--- config.mk ---
export PLATFORM = asap7
export DESIGN_NAME = uart_baud_gen_flat
export DESIGN_NICKNAME = d
export VERILOG_FILES = /design/src/rtl/uart_pkg.sv /design/src/rtl/uart_baud_gen_if.sv /design/src/rtl/uart_baud_chan.sv /design/src/rtl/uart_baud_gen.sv /design/src/flat_wrapper.sv
export SDC_FILE = /design/constraint.sdc
export NUM_CORES = 1
export LEC_CHECK = 0
export CAP_MARGIN = 30
export CORE_UTILIZATION = 57
export CORNER = BC
export CTS_CLUSTER_DIAMETER = 5
export DETAILED_ROUTE_END_ITERATION = 12
export DONT_BUFFER_PORTS = 1
export PLACE_DENSITY = 0.84
export REMOVE_ABC_BUFFERS = 1
export SYNTH_ARGS = -nofsm -noshare
export SYNTH_HDL_FRONTEND = slang
export SYNTH_SLANG_ARGS = --single-unit
export TNS_END_PERCENT = 30
--- constraint.sdc ---
# times in ps, capacitances in fF
create_clock -name clock -period 260 [get_ports clock]
set_clock_uncertainty 10 [all_clocks]
set_input_delay 52 -clock clock [delete_from_list [all_inputs] [get_ports clock]]
set_output_delay 52 -clock clock [all_outputs]
set_load 3 [all_outputs]
--- src/rtl/uart_pkg.sv ---
// ----------------------------------------------------------------------------
// uart_pkg
// Shared types and default constants for the UART baud-tick generator.
//   DIV_W     : default integer divisor width
//   FRAC_W    : default fractional divisor width
//   RESET_DIV : divisor loaded at reset (115200 baud from a 50 MHz clock)
//   rx_state_e, tx_state_e : channel FSM state encodings
// ----------------------------------------------------------------------------
package uart_pkg;

    localparam int unsigned DIV_W  = 16;
    localparam int unsigned FRAC_W = 4;
    localparam logic [DIV_W-1:0] RESET_DIV = 16'd433;

    typedef enum logic [1:0] {
        RX_IDLE,
        RX_HALF,
        RX_FULL
    } rx_state_e;

    typedef enum logic {
        TX_IDLE,
        TX_RUN
    } tx_state_e;

endpackage

--- src/rtl/uart_baud_gen_if.sv ---
// ----------------------------------------------------------------------------
// uart_baud_gen_if
// Control/tick bundle of the baud-tick generator.
//   master : drives baud_div, baud_frac, div_wr, tx_en, rx_en, rx_resync;
//            observes tx_tick, rx_tick, rx_half
//   slave  : the generator side (mirror of master)
// ----------------------------------------------------------------------------
interface uart_baud_gen_if #(
    parameter int unsigned DIV_W  = uart_pkg::DIV_W,
    parameter int unsigned FRAC_W = uart_pkg::FRAC_W
);

    logic [DIV_W-1:0]  baud_div;
    logic [FRAC_W-1:0] baud_frac;
    logic              div_wr;
    logic              tx_en;
    logic              rx_en;
    logic              rx_resync;
    logic              tx_tick;
    logic              rx_tick;
    logic              rx_half;

    modport master (
        output baud_div, baud_frac, div_wr, tx_en, rx_en, rx_resync,
        input  tx_tick, rx_tick, rx_half
    );

    modport slave (
        input  baud_div, baud_frac, div_wr, tx_en, rx_en, rx_resync,
        output tx_tick, rx_tick, rx_half
    );

endinterface

--- src/rtl/uart_baud_chan.sv ---
// ----------------------------------------------------------------------------
// uart_baud_chan
// One baud counter: counts up to a supplied terminal value, then restarts
// and emits a registered one-cycle tick.
// Optional feature macro: UART_BAUD_FRAC_EN (fractional accumulator).
// Ports:
//   clock, reset   : clock, async active-low reset
//   run            : channel active; when low the counter/tick are cleared
//   restart        : restart the period from zero (no tick this cycle)
//   term           : terminal count of the current period
//   frac, frac_en  : (UART_BAUD_FRAC_EN only) fraction and its enable
//   hit            : combinational, this cycle ends the period with a tick
//   tick           : registered tick pulse
// ----------------------------------------------------------------------------
module uart_baud_chan #(
    parameter int unsigned DIV_W = uart_pkg::DIV_W
`ifdef UART_BAUD_FRAC_EN
    ,
    parameter int unsigned FRAC_W = uart_pkg::FRAC_W
`endif
) (
    input  logic             clock,
    input  logic             reset,
    input  logic             run,
    input  logic             restart,
    input  logic [DIV_W-1:0] term,
`ifdef UART_BAUD_FRAC_EN
    input  logic [FRAC_W-1:0] frac,
    input  logic              frac_en,
`endif
    output logic             hit,
    output logic             tick
);

    logic [DIV_W-1:0] count;
    logic             at_term;

    assign at_term = (count == term);

`ifdef UART_BAUD_FRAC_EN
    logic [FRAC_W-1:0] acc;
    logic [FRAC_W:0]   acc_sum;
    logic              extra;    // stretch cycle already spent this period
    logic              stretch;

    // A carry out of acc+frac lengthens this period by holding the
    // counter at its terminal for one extra cycle, so the count never
    // has to exceed term (no wrap for term = all ones).
    always_comb begin
        acc_sum = {1'b0, acc} + {1'b0, frac};
        stretch = frac_en && acc_sum[FRAC_W] && !extra;
    end

    assign hit = run && !restart && at_term && !stretch;

    always_ff @(posedge clock or negedge reset) begin
        if (!reset) begin
            acc   <= '0;
            extra <= 1'b0;
        end else if (!run || restart) begin
            acc   <= '0;
            extra <= 1'b0;
        end else if (at_term) begin
            if (stretch) begin
                extra <= 1'b1;
            end else begin
                extra <= 1'b0;
                if (frac_en) begin
                    acc <= acc_sum[FRAC_W-1:0];
                end
            end
        end
    end
`else
    assign hit = run && !restart && at_term;
`endif

    always_ff @(posedge clock or negedge reset) begin
        if (!reset) begin
            count <= '0;
            tick  <= 1'b0;
        end else begin
            tick <= hit;
            if (!run || restart || hit) begin
                count <= '0;
            end else if (!at_term) begin
                count <= count + 1'b1;
            end
        end
    end

endmodule

--- src/rtl/uart_baud_gen.sv ---
// ----------------------------------------------------------------------------
// uart_baud_gen
// Baud-tick generator with independent TX and RX channels and a shadowed,
// runtime-programmable divisor (bit period = div+1 clocks).
// Optional feature macro: UART_BAUD_FRAC_EN (fractional divisor).
// Ports:
//   clock : system clock, rising edge
//   reset : asynchronous active-low reset
//   bus   : uart_baud_gen_if.slave
//           baud_div/baud_frac/div_wr : pending-divisor write
//           tx_en, rx_en              : channel enables (level)
//           rx_resync                 : restart RX at half-period phase
//           tx_tick, rx_tick, rx_half : registered outputs
// ----------------------------------------------------------------------------
module uart_baud_gen #(
    parameter int unsigned      DIV_W     = uart_pkg::DIV_W,
    parameter int unsigned      FRAC_W    = uart_pkg::FRAC_W,
    parameter logic [DIV_W-1:0] RESET_DIV = uart_pkg::RESET_DIV
) (
    input  logic            clock,
    input  logic            reset,
    uart_baud_gen_if.slave  bus
);

    import uart_pkg::*;

    logic [DIV_W-1:0] pend_div;
    logic [DIV_W-1:0] next_div;
    logic [DIV_W-1:0] tx_div;
    logic [DIV_W-1:0] rx_div;
    logic [DIV_W-1:0] rx_term;

    tx_state_e tx_state, tx_next;
    rx_state_e rx_state, rx_next;

    logic tx_load, tx_run, tx_hit, tx_tick;
    logic rx_load, rx_run, rx_hit, rx_tick, rx_restart;

    // A write landing on a terminal count is forwarded so it governs the
    // very next period instead of the one after.
    assign next_div = bus.div_wr ? bus.baud_div : pend_div;

    always_ff @(posedge clock or negedge reset) begin
        if (!reset) begin
            pend_div <= RESET_DIV;
        end else if (bus.div_wr) begin
            pend_div <= bus.baud_div;
        end
    end

    // ------------------------------------------------------------------ TX
    always_ff @(posedge clock or negedge reset) begin
        if (!reset) begin
            tx_state <= TX_IDLE;
        end else begin
            tx_state <= tx_next;
        end
    end

    always_comb begin
        tx_next = tx_state;
        tx_load = 1'b0;
        case (tx_state)
            TX_IDLE: begin
                if (bus.tx_en) begin
                    tx_next = TX_RUN;
                    tx_load = 1'b1;
                end
            end
            TX_RUN: begin
                if (!bus.tx_en) begin
                    tx_next = TX_IDLE;
                end else if (tx_hit) begin
                    tx_load = 1'b1;
                end
            end
            default: tx_next = TX_IDLE;
        endcase
    end

    // Gating with the enable makes the counter/tick clear on the same edge
    // that samples the enable low.
    assign tx_run = (tx_state == TX_RUN) && bus.tx_en;

    always_ff @(posedge clock or negedge reset) begin
        if (!reset) begin
            tx_div <= RESET_DIV;
        end else if (tx_load) begin
            tx_div <= next_div;
        end
    end

    // ------------------------------------------------------------------ RX
    always_ff @(posedge clock or negedge reset) begin
        if (!reset) begin
            rx_state <= RX_IDLE;
        end else begin
            rx_state <= rx_next;
        end
    end

    always_comb begin
        rx_next    = rx_state;
        rx_load    = 1'b0;
        rx_restart = 1'b0;
        if (!bus.rx_en) begin
            rx_next = RX_IDLE;
        end else if (rx_state == RX_IDLE || bus.rx_resync) begin
            // resync outranks a coincident terminal count
            rx_next    = RX_HALF;
            rx_load    = 1'b1;
            rx_restart = bus.rx_resync;
        end else if (rx_hit) begin
            rx_next = RX_FULL;
            rx_load = 1'b1;
        end
    end

    assign rx_run  = (rx_state != RX_IDLE) && bus.rx_en;
    assign rx_term = (rx_state == RX_HALF) ? (rx_div >> 1) : rx_div;

    always_ff @(posedge clock or negedge reset) begin
        if (!reset) begin
            rx_div <= RESET_DIV;
        end else if (rx_load) begin
            rx_div <= next_div;
        end
    end

    // ------------------------------------------------------------ fraction
`ifdef UART_BAUD_FRAC_EN
    logic [FRAC_W-1:0] pend_frac;
    logic [FRAC_W-1:0] next_frac;
    logic [FRAC_W-1:0] tx_frac;
    logic [FRAC_W-1:0] rx_frac;

    assign next_frac = bus.div_wr ? bus.baud_frac : pend_frac;

    always_ff @(posedge clock or negedge reset) begin
        if (!reset) begin
            pend_frac <= '0;
            tx_frac   <= '0;
            rx_frac   <= '0;
        end else begin
            if (bus.div_wr) pend_frac <= bus.baud_frac;
            if (tx_load)    tx_frac   <= next_frac;
            if (rx_load)    rx_frac   <= next_frac;
        end
    end
`else
    logic [FRAC_W-1:0] unused_frac;
    assign unused_frac = bus.baud_frac;
`endif

    // ------------------------------------------------------------ channels
    uart_baud_chan #(
        .DIV_W  (DIV_W)
`ifdef UART_BAUD_FRAC_EN
        ,
        .FRAC_W (FRAC_W)
`endif
    ) u_tx_chan (
        .clock   (clock),
        .reset   (reset),
        .run     (tx_run),
        .restart (1'b0),
        .term    (tx_div),
`ifdef UART_BAUD_FRAC_EN
        .frac    (tx_frac),
        .frac_en (1'b1),
`endif
        .hit     (tx_hit),
        .tick    (tx_tick)
    );

    uart_baud_chan #(
        .DIV_W  (DIV_W)
`ifdef UART_BAUD_FRAC_EN
        ,
        .FRAC_W (FRAC_W)
`endif
    ) u_rx_chan (
        .clock   (clock),
        .reset   (reset),
        .run     (rx_run),
        .restart (rx_restart),
        .term    (rx_term),
`ifdef UART_BAUD_FRAC_EN
        .frac    (rx_frac),
        .frac_en (rx_state == RX_FULL),
`endif
        .hit     (rx_hit),
        .tick    (rx_tick)
    );

    assign bus.tx_tick = tx_tick;
    assign bus.rx_tick = rx_tick;
    assign bus.rx_half = (rx_state == RX_HALF);

endmodule

--- src/flat_wrapper.sv ---
// flat-port wrapper written by rule: the top's interface ports become plain ports
module uart_baud_gen_flat import uart_pkg::*;
#(
    parameter int unsigned      DIV_W     = uart_pkg::DIV_W,
    parameter int unsigned      FRAC_W    = uart_pkg::FRAC_W,
    parameter logic [DIV_W-1:0] RESET_DIV = uart_pkg::RESET_DIV
)
  (clock, reset, bus_baud_div, bus_baud_frac, bus_div_wr, bus_tx_en, bus_rx_en, bus_rx_resync, bus_tx_tick, bus_rx_tick, bus_rx_half);
  uart_baud_gen_if #(.DIV_W(DIV_W), .FRAC_W(FRAC_W)) bus_i ();
  input  logic clock;
  input  logic reset;
  input wire logic [$bits(bus_i.baud_div)-1:0] bus_baud_div;
  input wire logic [$bits(bus_i.baud_frac)-1:0] bus_baud_frac;
  input wire logic [$bits(bus_i.div_wr)-1:0] bus_div_wr;
  input wire logic [$bits(bus_i.tx_en)-1:0] bus_tx_en;
  input wire logic [$bits(bus_i.rx_en)-1:0] bus_rx_en;
  input wire logic [$bits(bus_i.rx_resync)-1:0] bus_rx_resync;
  output wire logic [$bits(bus_i.tx_tick)-1:0] bus_tx_tick;
  output wire logic [$bits(bus_i.rx_tick)-1:0] bus_rx_tick;
  output wire logic [$bits(bus_i.rx_half)-1:0] bus_rx_half;
  assign bus_i.baud_div = bus_baud_div;
  assign bus_i.baud_frac = bus_baud_frac;
  assign bus_i.div_wr = bus_div_wr;
  assign bus_i.tx_en = bus_tx_en;
  assign bus_i.rx_en = bus_rx_en;
  assign bus_i.rx_resync = bus_rx_resync;
  assign bus_tx_tick = bus_i.tx_tick;
  assign bus_rx_tick = bus_i.rx_tick;
  assign bus_rx_half = bus_i.rx_half;
  uart_baud_gen #(.DIV_W(DIV_W), .FRAC_W(FRAC_W), .RESET_DIV(RESET_DIV)) u_core (.clock(clock), .reset(reset), .bus(bus_i));
endmodule
==> Word-level counts from Yosys, hierarchy flattened <==
Cells that the tools add are included.
{ "totals": {"mem_bits_ro": 0, "latchBits": 0, "register_bits": 85, "inputBits": 26, "ram_bits": 0, "memories": 0} }
{ "op_classes": {"div": 0, "eq_ne": 6, "n_addsub": 2, "magnitude_cmp": 0, "multipliers": 0, "bitwise_logic": 1, "shift": 0, "muxes": 18, "reduce_logical": 14} }
{ "ops": {"columns": ["operator", "n"], "rows": [
  ["2-to-1 mux 16 bit", 6],
  ["adder 16 x 1 -> 16 bit, second input constant", 2],
  ["equality test 16 bit", 2],
  ["2-to-1 mux 1 bit", 8],
  ["2-to-1 mux 2 bit", 3],
  ["logical AND 1 bit", 5],
  ["logical OR 1 bit", 4],
  ["inequality test 2 x 1 -> 1 bit, second input constant", 2],
  ["logical NOT 1 bit", 3],
  ["inequality test 3 x 1 -> 1 bit, second input constant", 1],
  ["equality test 2 x 1 -> 1 bit, second input constant", 1],
  ["logical NOT 2 bit", 1],
  ["one-hot mux 1 bit (2 select lines)", 1],
  ["nonzero test 2 bit", 1],
  ["NOT 1 bit", 1]
]} }

==> Logic depth before layout (Yosys ltp) <==
Gate-level depths: netlist (run 1).
{ "depth": {"word_depth": 10, "ltp_mapped": 11, "ltp_nobuf": 8} }

==> Cells and area by module <==
From an unflattened synthesis (run 1), not the netlist that was laid out.
{ "hier_totals": {"hier_cells": 421, "hier_area_um2": 66.922} }
{ "modules_own_cells": {"columns": ["mod", "seq_area_each_um2", "cells_each", "n_inst", "area_each_um2"], "rows": [
  ["uart_baud_gen", 19.333, 227, 1, 35.721],
  ["uart_baud_chan", 6.444, 97, 2, 15.601]
]} }

==> Worst setup path after synthesis (run 1) <==
OpenSTA, ideal clock, no wires.
{ "synth_path": {"path_kind": "reg-to-reg", "from": "register u_core.u_rx_chan.count[0]", "to": "register u_core.u_rx_chan.count[15]", "t_arrival_ps": 264.1, "setup_time_ps": 14.6, "t_required_ps": 235.4, "path_slack_ps": -28.8, "synth_period_minus_slack_ps": 288.8, "stages_incl_launch_ff": 8, "n_path_buf": 0, "path_cell_list": "DFFASRHQNx1 -> OR5x1 -> OR3x1 -> OR4x1 -> OR4x1 -> OR3x1 -> XOR2x2 -> AND2x2"} }
{ "synth_between": {"elab_chain_len": 4, "word_cells_on_any_way": 7} }
{ "synth_lines": {"columns": ["element", "line", "source"], "rows": [
  ["from (decl)", "uart_baud_chan.sv:35", "logic [DIV_W-1:0] count;"],
  ["from (signal assigned)", "uart_baud_chan.sv:87", "count <= count + 1'b1;"],
  ["parallel branches: the longest is 4 deep, another holds adder 16 x 1 -> 16 bit", null, null]
]} }
Several ways; the timed one is not identified. The select of a mux whose other input is x is not followed.
A chain may end at the register's enable or synchronous reset.

==> Worst setup path after layout (run 1) <==
{ "layout_path": {"from": "register u_core.rx_state[0]", "to": "register u_core.rx_div[9]"} }
{ "layout_between": {"elab_chain_len": 10, "word_cells_on_any_way": 15} }
{ "layout_lines": {"columns": ["element", "line", "source"], "rows": [
  ["from (decl)", "uart_baud_gen.sv:34", "rx_state_e rx_state, rx_next;"],
  ["from (signal assigned)", "uart_baud_gen.sv:98", "rx_state <= rx_next;"],
  ["parallel branches: the longest is 8 deep, another holds 2-to-1 mux 16 bit", null, null],
  ["2-to-1 mux 1 bit *", "uart_baud_gen.sv:108", "end else if (rx_state == RX_IDLE || bus.rx_resync) begin"],
  ["2-to-1 mux 1 bit *", "uart_baud_gen.sv:106", "if (!bus.rx_en) begin"],
  ["to (signal assigned)", "uart_baud_gen.sv:126", "rx_div <= next_div;"],
  ["to (decl)", "uart_baud_gen.sv:30", "logic [DIV_W-1:0] rx_div;"]
]} }
Mark *: on every way between the ends.

==> metrics.yaml, run 1 <==
outcome: "finished, final reports clean"
finalHoldViolCount: 0
timing.fmax_mhz: 3850
r2r-start: "u_core.rx_state[0]"
cp_slowest_cell: "DFFASRHQNx1"
viasPerCell: 7.02
vias: 4885
maxSlewViolCount: 0
path_cells: "INVx3 -> BUFx6f -> AND3x1 -> AO21x1 -> XOR2x2 -> OR5x1 -> BUFx6f -> OR4x1 -> OA211x2"
setup_violations: 0
start_util_pct: 58.0
yosysTopAreaCell: "DFFASRHQNx1"
globalplace.congestion: 0.566
port_buffers: 0
postLayoutCoreUtil_pct: 67.3
grt_pass1_wl_mm: 2.11
m2_usage_pct: 18.8
fin_ws_ps: 0.241
dieArea_um2: 174
crit_type: "reg2reg"
syn_area_per_cell_um2: 0.149
postSynthCellCount: 479
fin_crit_sh_pct: 99.9
grt_use_m4_pct: 2.53
root_buffer: "BUFx4"
ys_top_cells_by_area: "DFFASRHQNx1 45%, NAND2x1 6.2%, XOR2x2 4.5%"
drv_cap: 0
numCtsBuffers: 9
seqCellArea_um2: 32.2
synth.top_cell.area_share_pct: 45.1
die_h_um: 13.2
dp_cells: 662
multi_input_area_um2: 34.3
hp-class: "in2reg"
die_x_um: 13.2
nets: 635
grt.overflow.total: 0
core_um2: 123
min_from: "bus_tx_en"
layout-drive-gt1-share_pct: 31.8
pin_count: 29
max_slew.worst_pin.slew_ps: 109
slowest_delay_ps: 50
top_usage_layer: "M3"
instances_no_fill: 696
htreeDepth: 3
grt_max_degree: 86
vdd_ir_drop_max_mv: 7.47
dp_hpwl_um: 950
post-route-drc-count: 0
power.leakage_uw: 0.0434
cts_tree: "built"
ys_warn_count: 1
cts.sinks: 85
row_count: 41
ys_types: 38
yosysSeqAreaShare_pct: 45.1
syn_area_um2: 71.4
wl_per_cell_um: 1.83
hold_slack_ps: 3.08
num_antenna_cells: 0
ys_seq_elements: 85
cp.required_ps: 294
slew_headroom_pct: 65.9
area_delta_synth_final_pct: 16.1
track_usage_pct: 9.17
grt_use_m3_pct: 20.7
post-route-min-period_ps: 260
power_density_nw_per_um2: 12000
rsz0062_at_grt: "true"
worstSetupEndpointType: "flip-flop"
worstPathArrival_ps: 294
grt_pass1_vias: 4598
fill_cells: 581
drtPass1Iterations: 4
drt-total-wl_mm: 1.28
post-place-ws_ps: 0.126
ant_nets: 0
totalPowerFinal_uw: 999
cts.clk_slew.worst_paths_ps: 19
cp-startpoint: "u_core.rx_state[0]"
final_cell_mix: "85 x DFFASRHQNx1, 85 x TIEHIx1, 51 x NAND2x1"
crit_path_frequent_cell: "BUFx6f"
critPathLaunchType: "flip-flop"
clock_latency_ps: 49
drt_iter0_drc: 116
crit_fanout: 16
cts_buffer_depth: 2
-- power breakdown --
group	leakage, uW	switching [uW]	internal [uW]
clock network	0.00119	175	117
logic	0.0327	126	135
registers	0.00950	41.8	404
-- through the flow --
stage / instance area [um2] / setup TNS [ps]
floorplan: 72.2 / -1961
global placement: 79.8 / 0
detailed placement: 79.8 / 0
CTS: 82.8 / 0
global route: 82.9 / -55.5
finish: 82.9 / 0
-- synth_stat cells, drive strengths merged --
| cell | instances |
|---|---|
| NOR3 | 11 |
| AO21 | 19 |
| OR5 | 3 |
| AND3 | 33 |
| NOR2 | 13 |
| AND2 | 13 |
| BUF | 36 |
| OR2 | 6 |
| AO32 | 2 |
| AO22 | 5 |
| DFFASRHQN | 85 |
| AO221 | 8 |
| XNOR2 | 10 |
| OR3 | 13 |
| OR4 | 25 |
| AND4 | 1 |
| TIEHI | 1 |
| OA21 | 27 |
| OA222 | 2 |
| XOR2 | 20 |
| INV | 43 |
| OAI22 | 6 |
| OA211 | 17 |
| OAI21 | 8 |
| NAND2 | 52 |
| AOI21 | 20 |
-- critical path, delay by kind of cell (launching register included) --
family                 cells  cell delay, ps
AO/OA/AOI/OAI              2              40
flip-flops                 1              50
AND/OR/NAND/NOR            3              82
buffers and inverters      3              49
XOR/XNOR                   1              19
-- final timing paths --
kind,to,slack [ps],depth (start not counted)
setup reg to reg,u_core.rx_div[9],0.2,9
min in group asynchronous,u_core.tx_state,10,2
hold reg to reg,u_core.pend_div[10],37,2
hold / removal,u_core.tx_state,3,2
setup / recovery,u_core.rx_div[9],0.2,9
max in group asynchronous,u_core.pend_div[7],168,2
-- sequential cells by signal, summed over array words and instances, names as in the netlist --
register                count
u_core.tx_state             1
u_core.rx_state             2
u_core.u_tx_chan.count     16
u_core.rx_div              16
u_core.pend_div            16
u_core.u_tx_chan.tick       1
u_core.u_rx_chan.count     16
u_core.tx_div              16
u_core.u_rx_chan.tick       1
-- layout make-up --
class / instances / area share, %
Tap cell: 82 / 2.88
Multi-Input combinational cell: 314 / 41.4
Clock inverter: 5 / 0.510
Tie cell: 85 / 4.48
Inverter: 43 / 2.43
Sequential cell: 85 / 38.9
Clock buffer: 11 / 1.41
Timing Repair Buffer: 71 / 8.03
-- repair_timing --
action,4_1_cts,5_1_grt
pin swaps,2,12
setup buffers,2,0
setup endpoints to repair,16,33
endpoints found under the hold margin,99,2
hold buffers,15,1
-- routing by layer --
layer	routed length, um	vias up
M4	100	41
M7	0	-
M1	-	1819
M2	416	2753
M5	40	0
M3	719	272
M6	0	0
-- logic make-up (layout without fill, tap and decap cells) --
| family | count (synthesis) | in the layout | share of synthesized area [%] |
|---|---|---|---|
| other | 1 | 85 | 0.0612 |
| AND/OR/NAND/NOR | 170 | 170 | 23.2 |
| XOR/XNOR | 30 | 30 | 6.76 |
| buffers and inverters | 79 | 130 | 6.76 |
| AO/OA/AOI/OAI | 114 | 114 | 18.1 |
| flip-flops | 85 | 85 | 45.1 |
Power figures use the tool's default switching activity.
==> run 2: changes to the inputs <==
==> constraint.sdc (replaced) <==
# times in ps, capacitances in fF
create_clock -name clock -period 260 [get_ports clock]
set_clock_uncertainty 10 [all_clocks]
set_input_delay 13 -clock clock [delete_from_list [all_inputs] [get_ports clock]]
set_output_delay 13 -clock clock [all_outputs]
set_load 3 [all_outputs]
==> metrics.yaml, run 2 (synthesized netlist as in run 1, its figures left out) <==
drt-total-wl_mm: 1.45  # +13%
path_cells: "BUFx3 -> NAND2x2 -> INVx4 -> AO221x1 -> AO21x1 -> OR5x2 -> BUFx6f -> OR4x1 -> OA211x2"
slew_headroom_pct: 54.6  # -11 points
grt.overflow.total: 0  # unchanged
cp.required_ps: 294  # about the same
crit_family: "simple AND/OR/NAND/NOR gates"
numCtsBuffers: 9  # unchanged
core_um2: 123  # unchanged
worstHoldPathCells: 4  # +2
num_antenna_cells: 0  # unchanged
crit_type: "reg2reg"
grt_max_degree: 85  # -1.2%
drt_iter0_drc: 88  # -24%
layout-drive-gt1-share_pct: 38.8  # +7.1 points
worstPathArrival_ps: 298  # +3 ps
min_to: "u_core.pend_div[15]"
start_util_pct: 58.0  # unchanged
r2r-start: "u_core.rx_state[1]"
violations: "negative hold slack, negative setup slack"
ant_nets: 0  # unchanged
r2r_cells: 9  # unchanged
rsz0062_at_grt: "true"
htreeDepth: 3  # unchanged
area_delta_synth_final_pct: 24.3
post-route-drc-count: 0  # unchanged
hold_slack_ps: -0.270  # -3.35 ps
max_slew.worst_pin.slew_ps: 145  # +36.1 ps
setup_violations: 15  # +15
nets: 707  # +11%
comb_power_share_pct: 27.4  # +1.4 points
cts.clk_slew.worst_paths_ps: 20  # about the same
power_density_nw_per_um2: 12000  # about the same
final_cell_mix: "85 x DFFASRHQNx1, 85 x TIEHIx1, 81 x BUFx2"
wl_per_cell_um: 1.89  # +2.8%
pin_count: 29  # unchanged
cts_tree: "built"
vias: 5326  # +9.0%
dieArea_um2: 174  # unchanged
die_h_um: 13.2  # unchanged
grt_pass1_wl_mm: 2.39  # +14%
outcome: "finished, violations left"
seqPwrFrac_pct: 41.8  # -2.9 points
worstSetupEndpointType: "flip-flop"
port_buffers: 0  # unchanged
cts.sinks: 85  # unchanged
power.leakage_uw: 0.0482  # +11%
timing.fmax_mhz: 3800  # -1.4%
cp_slowest_cell: "DFFASRHQNx1"
postLayoutCoreUtil_pct: 72.1  # +4.7 points
critPathLaunchType: "flip-flop"
fin_crit_sh_pct: 101  # +1.4 points
finalHoldViolCount: 1  # +1
regToRegSetupSlack_ps: -3  # -4 ps
dp_hpwl_um: 936  # -1.4%
hp-class: "in2reg"
cts_buffer_depth: 2  # unchanged
maxSlewViolCount: 0  # unchanged
clock_latency_ps: 49  # about the same
crit_fanout: 9  # -7
row_count: 41  # unchanged
viasPerCell: 6.94  # -1.1%
min_from: "bus_div_wr"
internal-power_uw: 722  # +10%
netSwitchingPower_uw: 347  # +1.3%
root_buffer: "BUFx4"
slowest_delay_ps: 49  # about the same
cp.buffers_inverters: 3  # unchanged
globalplace.congestion: 0.558  # -1.4%
track_usage_pct: 10.6  # +1.4 points
post-route-min-period_ps: 263  # +3.69 ps
p_clk_share_pct: 30.8  # +1.5 points
vdd_ir_drop_max_mv: 7.55  # +1.0%
drtPass1Iterations: 4  # unchanged
fin_ws_ps: -3.45  # -3.69 ps
grt_pass1_vias: 4995  # +8.6%
timing.rr.end: "u_core.rx_div[1]"
power.share.switching_pct: 32.5  # -1.9 points
drv_cap: 0  # unchanged
die_x_um: 13.2  # unchanged
==> run 2: changes by cell type in the layout (fill, tap and decap cells not counted), sizes merged <==
cell	previous run	this run
INV	48	45
BUF	82	156
==> run 2: routing by layer <==
| layer | wire [um] | up-vias | GRT usage, % | share of wire (%) |
|---|---|---|---|---|
| M1 | - | 1962 | - | - |
| M2 | 453 | 2945 | 22.4 | 31 |
| M3 | 802 | 381 | 23.7 | 55 |
| M4 | 143 | 36 | 1.74 | 9.9 |
| M5 | 43 | 2 | 3.47 | 3.0 |
| M6 | 3 | 0 | 0 | 0.21 |
| M7 | 0 | - | 0 | 0 |
==> run 2: how the worst max path moves through the flow <==
stage                                    to  cells past startpoint                from
after global placement    u_core.rx_div[11]                      9  u_core.rx_state[1]
after floorplan            u_core.rx_div[0]                      7  u_core.rx_state[1]
final                      u_core.rx_div[1]                      9  u_core.rx_state[1]
after CTS                  u_core.rx_div[9]                      9  u_core.rx_state[1]
after detailed placement  u_core.rx_div[13]                      9  u_core.rx_state[1]
after global routing       u_core.rx_div[9]                      9  u_core.rx_state[1]
==> run 2: worst register-to-register path: cells and delay by family, from the launching register on <==
| family | cells | stage delay (ps) |
|---|---|---|
| buf+inv | 3 | 50 |
| simple gates | 3 | 86 |
| flops | 1 | 49 |
| compound gates | 3 | 65 |
==> run 2: layout make-up <==
class                           instances  area [um2]
Clock buffer                           13        1.63
Clock inverter                          2       0.175
Fill cell                             551        34.4
Inverter                               43        1.98
Multi-Input combinational cell        314        34.4
Sequential cell                        85        32.2
Tap cell                               82        2.39
Tie cell                               85        3.72
Timing Repair Buffer                  143        12.3
==> run 2: power by group through the flow <==
stage	Sequential [uW]	Clock (uW)	Combinational (uW)
after floorplan	456	0	197
after global placement	455	0	236
after detailed placement	455	0	240
after CTS	446	331	287
after global routing	448	345	305
final	447	329	293
==> run 2: repair_timing <==
action / 4_1_cts / 5_1_grt
pin swaps: 8 / 9
endpoints found under the hold margin: 166 / 0
setup buffers: 2 / 2
setup endpoints to repair: 16 / 30
cloned: 2 / 1
hold buffers: 81 / 0
==> run 2: per-stage QoR <==
stage | power, uW | worst slack (ps) | setup TNS [ps] | instances | cell area (um2)
floorplan | 653 | -52.4 | -1961 | 527 | 72.2
global placement | 691 | 1.89 | 0 | 664 | 80.0
detailed placement | 696 | -1.67 | -13.9 | 664 | 80.0
CTS | 1060 | -3.77 | -36.6 | 764 | 88.4
global route | 1100 | -7.57 | -100 | 767 | 88.7
finish | 1070 | -3.45 | -32.2 | 767 | 88.7
==> run 3: changes to the inputs <==
- CORE_UTILIZATION: 57 -> 55
- PLACE_DENSITY: 0.84 -> 0.82
==> metrics.yaml, run 3 (synthesized netlist as in run 1, its figures left out) <==
pin_count: 29  # unchanged
power.share.switching_pct: 32.6  # +0.13 points
slowest_delay_ps: 50  # +2 ps
cts.clk_slew.worst_paths_ps: 20  # about the same
wl_m4_um: 128  # -10%
netSwitchingPower_uw: 356  # +2.6%
cts_tree: "built"
power.leakage_uw: 0.0480  # -0.35%
grt.overflow.total: 0  # unchanged
vdd_ir_drop_max_mv: 4.58  # -39%
finalHoldViolCount: 0  # -1
cp.required_ps: 294  # about the same
clock_latency_ps: 50  # about the same
path_cells: "INVx3 -> NAND2x2 -> BUFx6f -> AO21x1 -> XOR2x2 -> OR5x2 -> BUFx3 -> OR4x1 -> OA211x2"
post-route-min-period_ps: 265  # +1.92 ps
grt_pass1_vias: 4738  # -5.1%
hp-class: "in2reg"
wl_per_cell_um: 1.90  # +0.97%
dieArea_um2: 179  # +3.1%
comb_power_share_pct: 26.5  # -0.9 points
globalplace.congestion: 0.521  # -6.5%
p_clk_share_pct: 32.4  # +1.6 points
postLayoutCoreUtil_pct: 70.7  # -1.4 points
layout-drive-gt1-share_pct: 38.8  # unchanged
worstSetupEndpointType: "flip-flop"
die_x_um: 13.4  # +1.5%
viasPerCell: 6.93  # -0.17%
seqPwrFrac_pct: 41.1  # -0.7 points
power_density_nw_per_um2: 12300  # +2.2%
drt-total-wl_mm: 1.46  # +0.97%
dp_cells: 659  # -0.75%
maxSlewViolCount: 0  # unchanged
cp_slowest_cell: "DFFASRHQNx1"
cts.sinks: 85  # unchanged
num_antenna_cells: 0  # unchanged
post-place-ws_ps: -0.844  # +0.824 ps
drt_iter0_drc: 124  # +41%
slew_headroom_pct: 49.8  # -4.8 points
ant_nets: 0  # unchanged
track_usage_pct: 9.96  # -0.59 points
internal-power_uw: 737  # +2.0%
core_um2: 126  # +1.9%
die_h_um: 13.4  # +1.5%
final_cell_mix: "85 x DFFASRHQNx1, 85 x TIEHIx1, 79 x BUFx2"
worstPathArrival_ps: 299  # +2 ps
drtPass1Iterations: 4  # unchanged
violations: "negative setup slack"
instances_no_fill: 767  # unchanged
area_delta_synth_final_pct: 24.3  # unchanged
dp_hpwl_um: 924  # -1.4%
drv_cap: 0  # unchanged
crit_type: "reg2reg"
root_buffer: "BUFx4"
rsz0062_at_grt: "true"
vias: 5317  # -0.17%
start_util_pct: 56.9  # -1.1 points
crit_fanout: 5  # -4
htreeDepth: 3  # unchanged
setup_violations: 19  # +4
port_buffers: 0  # unchanged
grt_pass1_wl_mm: 2.29  # -4.5%
cts_buffer_depth: 2  # unchanged
timing.fmax_mhz: 3770  # -0.73%
numCtsBuffers: 9  # unchanged
nets: 706  # -0.14%
fin_crit_sh_pct: 102  # +0.74 points
post-route-drc-count: 0  # unchanged
grt_max_degree: 86  # +1.2%
outcome: "finished, violations left"
wl_m2_um: 471  # +4.0%
hold_slack_ps: 2.50  # +2.77 ps
tns_ps: -64.3  # -32.0 ps
critPathLaunchType: "flip-flop"
max_slew.worst_pin.slew_ps: 161  # +15.4 ps
row_count: 41  # unchanged
fin_ws_ps: -5.37  # -1.92 ps
route.m3.wl_um: 809  # +0.87%
run 3: per-layer routing:
| metal | vias up | GRT usage [%] | share of wire, % |
|---|---|---|---|
| M1 | 1961 | - | - |
| M3 | 357 | 22.0 | 55 |
| M2 | 2958 | 20.9 | 32 |
| M4 | 41 | 1.76 | 8.8 |
| M5 | 0 | 3.82 | 3.4 |
| M6 | 0 | 0 | 0 |
| M7 | - | 0 | 0 |
run 3: repair_timing:
action	4_1_cts	5_1_grt
pin swaps	2	11
setup buffers	0	6
gates cloned	1	5
hold buffers	78	2
hold endpoints to repair	167	7
endpoints found under the setup margin	18	34
run 3: power groups by stage:
stage,sequential (uW),clock (uW),combinational (uW)
global route,451,370,301
detailed placement,458,0,232
CTS,448,354,277
global placement,458,0,228
finish,449,354,290
floorplan,456,0,197
run 3: worst paths after layout:
| check | cells after the start | endpoint | start | slack, ps |
|---|---|---|---|---|
| min | 4 | u_core.tx_div[14] | bus_div_wr | 3 |
| min reg2reg | 2 | u_core.u_tx_chan.count[15] | u_core.u_tx_chan.count[14] | 43 |
| max reg2reg | 9 | u_core.rx_div[15] | u_core.rx_state[0] | -5 |
| min in group asynchronous | 5 | u_core.u_tx_chan.tick | reset | 5 |
| max | 9 | u_core.rx_div[15] | u_core.rx_state[0] | -5 |
| max in group asynchronous | 5 | u_core.pend_div[0] | reset | 154 |
run 3: metrics by stage:
| stage | area (um2) | total power [uW] |
|---|---|---|
| 2_1_floorplan | 72.2 | 653 |
| 3_3_place_gp | 79.5 | 686 |
| 3_5_place_dp | 79.5 | 690 |
| 4_1_cts | 87.5 | 1080 |
| 5_1_grt | 88.7 | 1120 |
| 6_report | 88.7 | 1090 |
run 3: worst max-delay path, delay by kind of cell, from the launching register on:
| kind | cells | cell delay (ps) |
|---|---|---|
| xor gates and xnor gates | 1 | 19 |
| DFF | 1 | 50 |
| and+or+nand+nor | 3 | 86 |
| buffers and inverters | 3 | 50 |
| AOI/OAI and AO/OA | 2 | 43 |
run 3: area by class of cell:
type                       count  area, um2
timing repair buffer         142       12.1
clock buffer                  13       1.74
sequential                    85       32.2
fill                         577       36.8
tie                           85       3.72
multi-input combinational    314       34.4
tap                           82       2.39
clock inverter                 3      0.277
inverter                      43       1.97
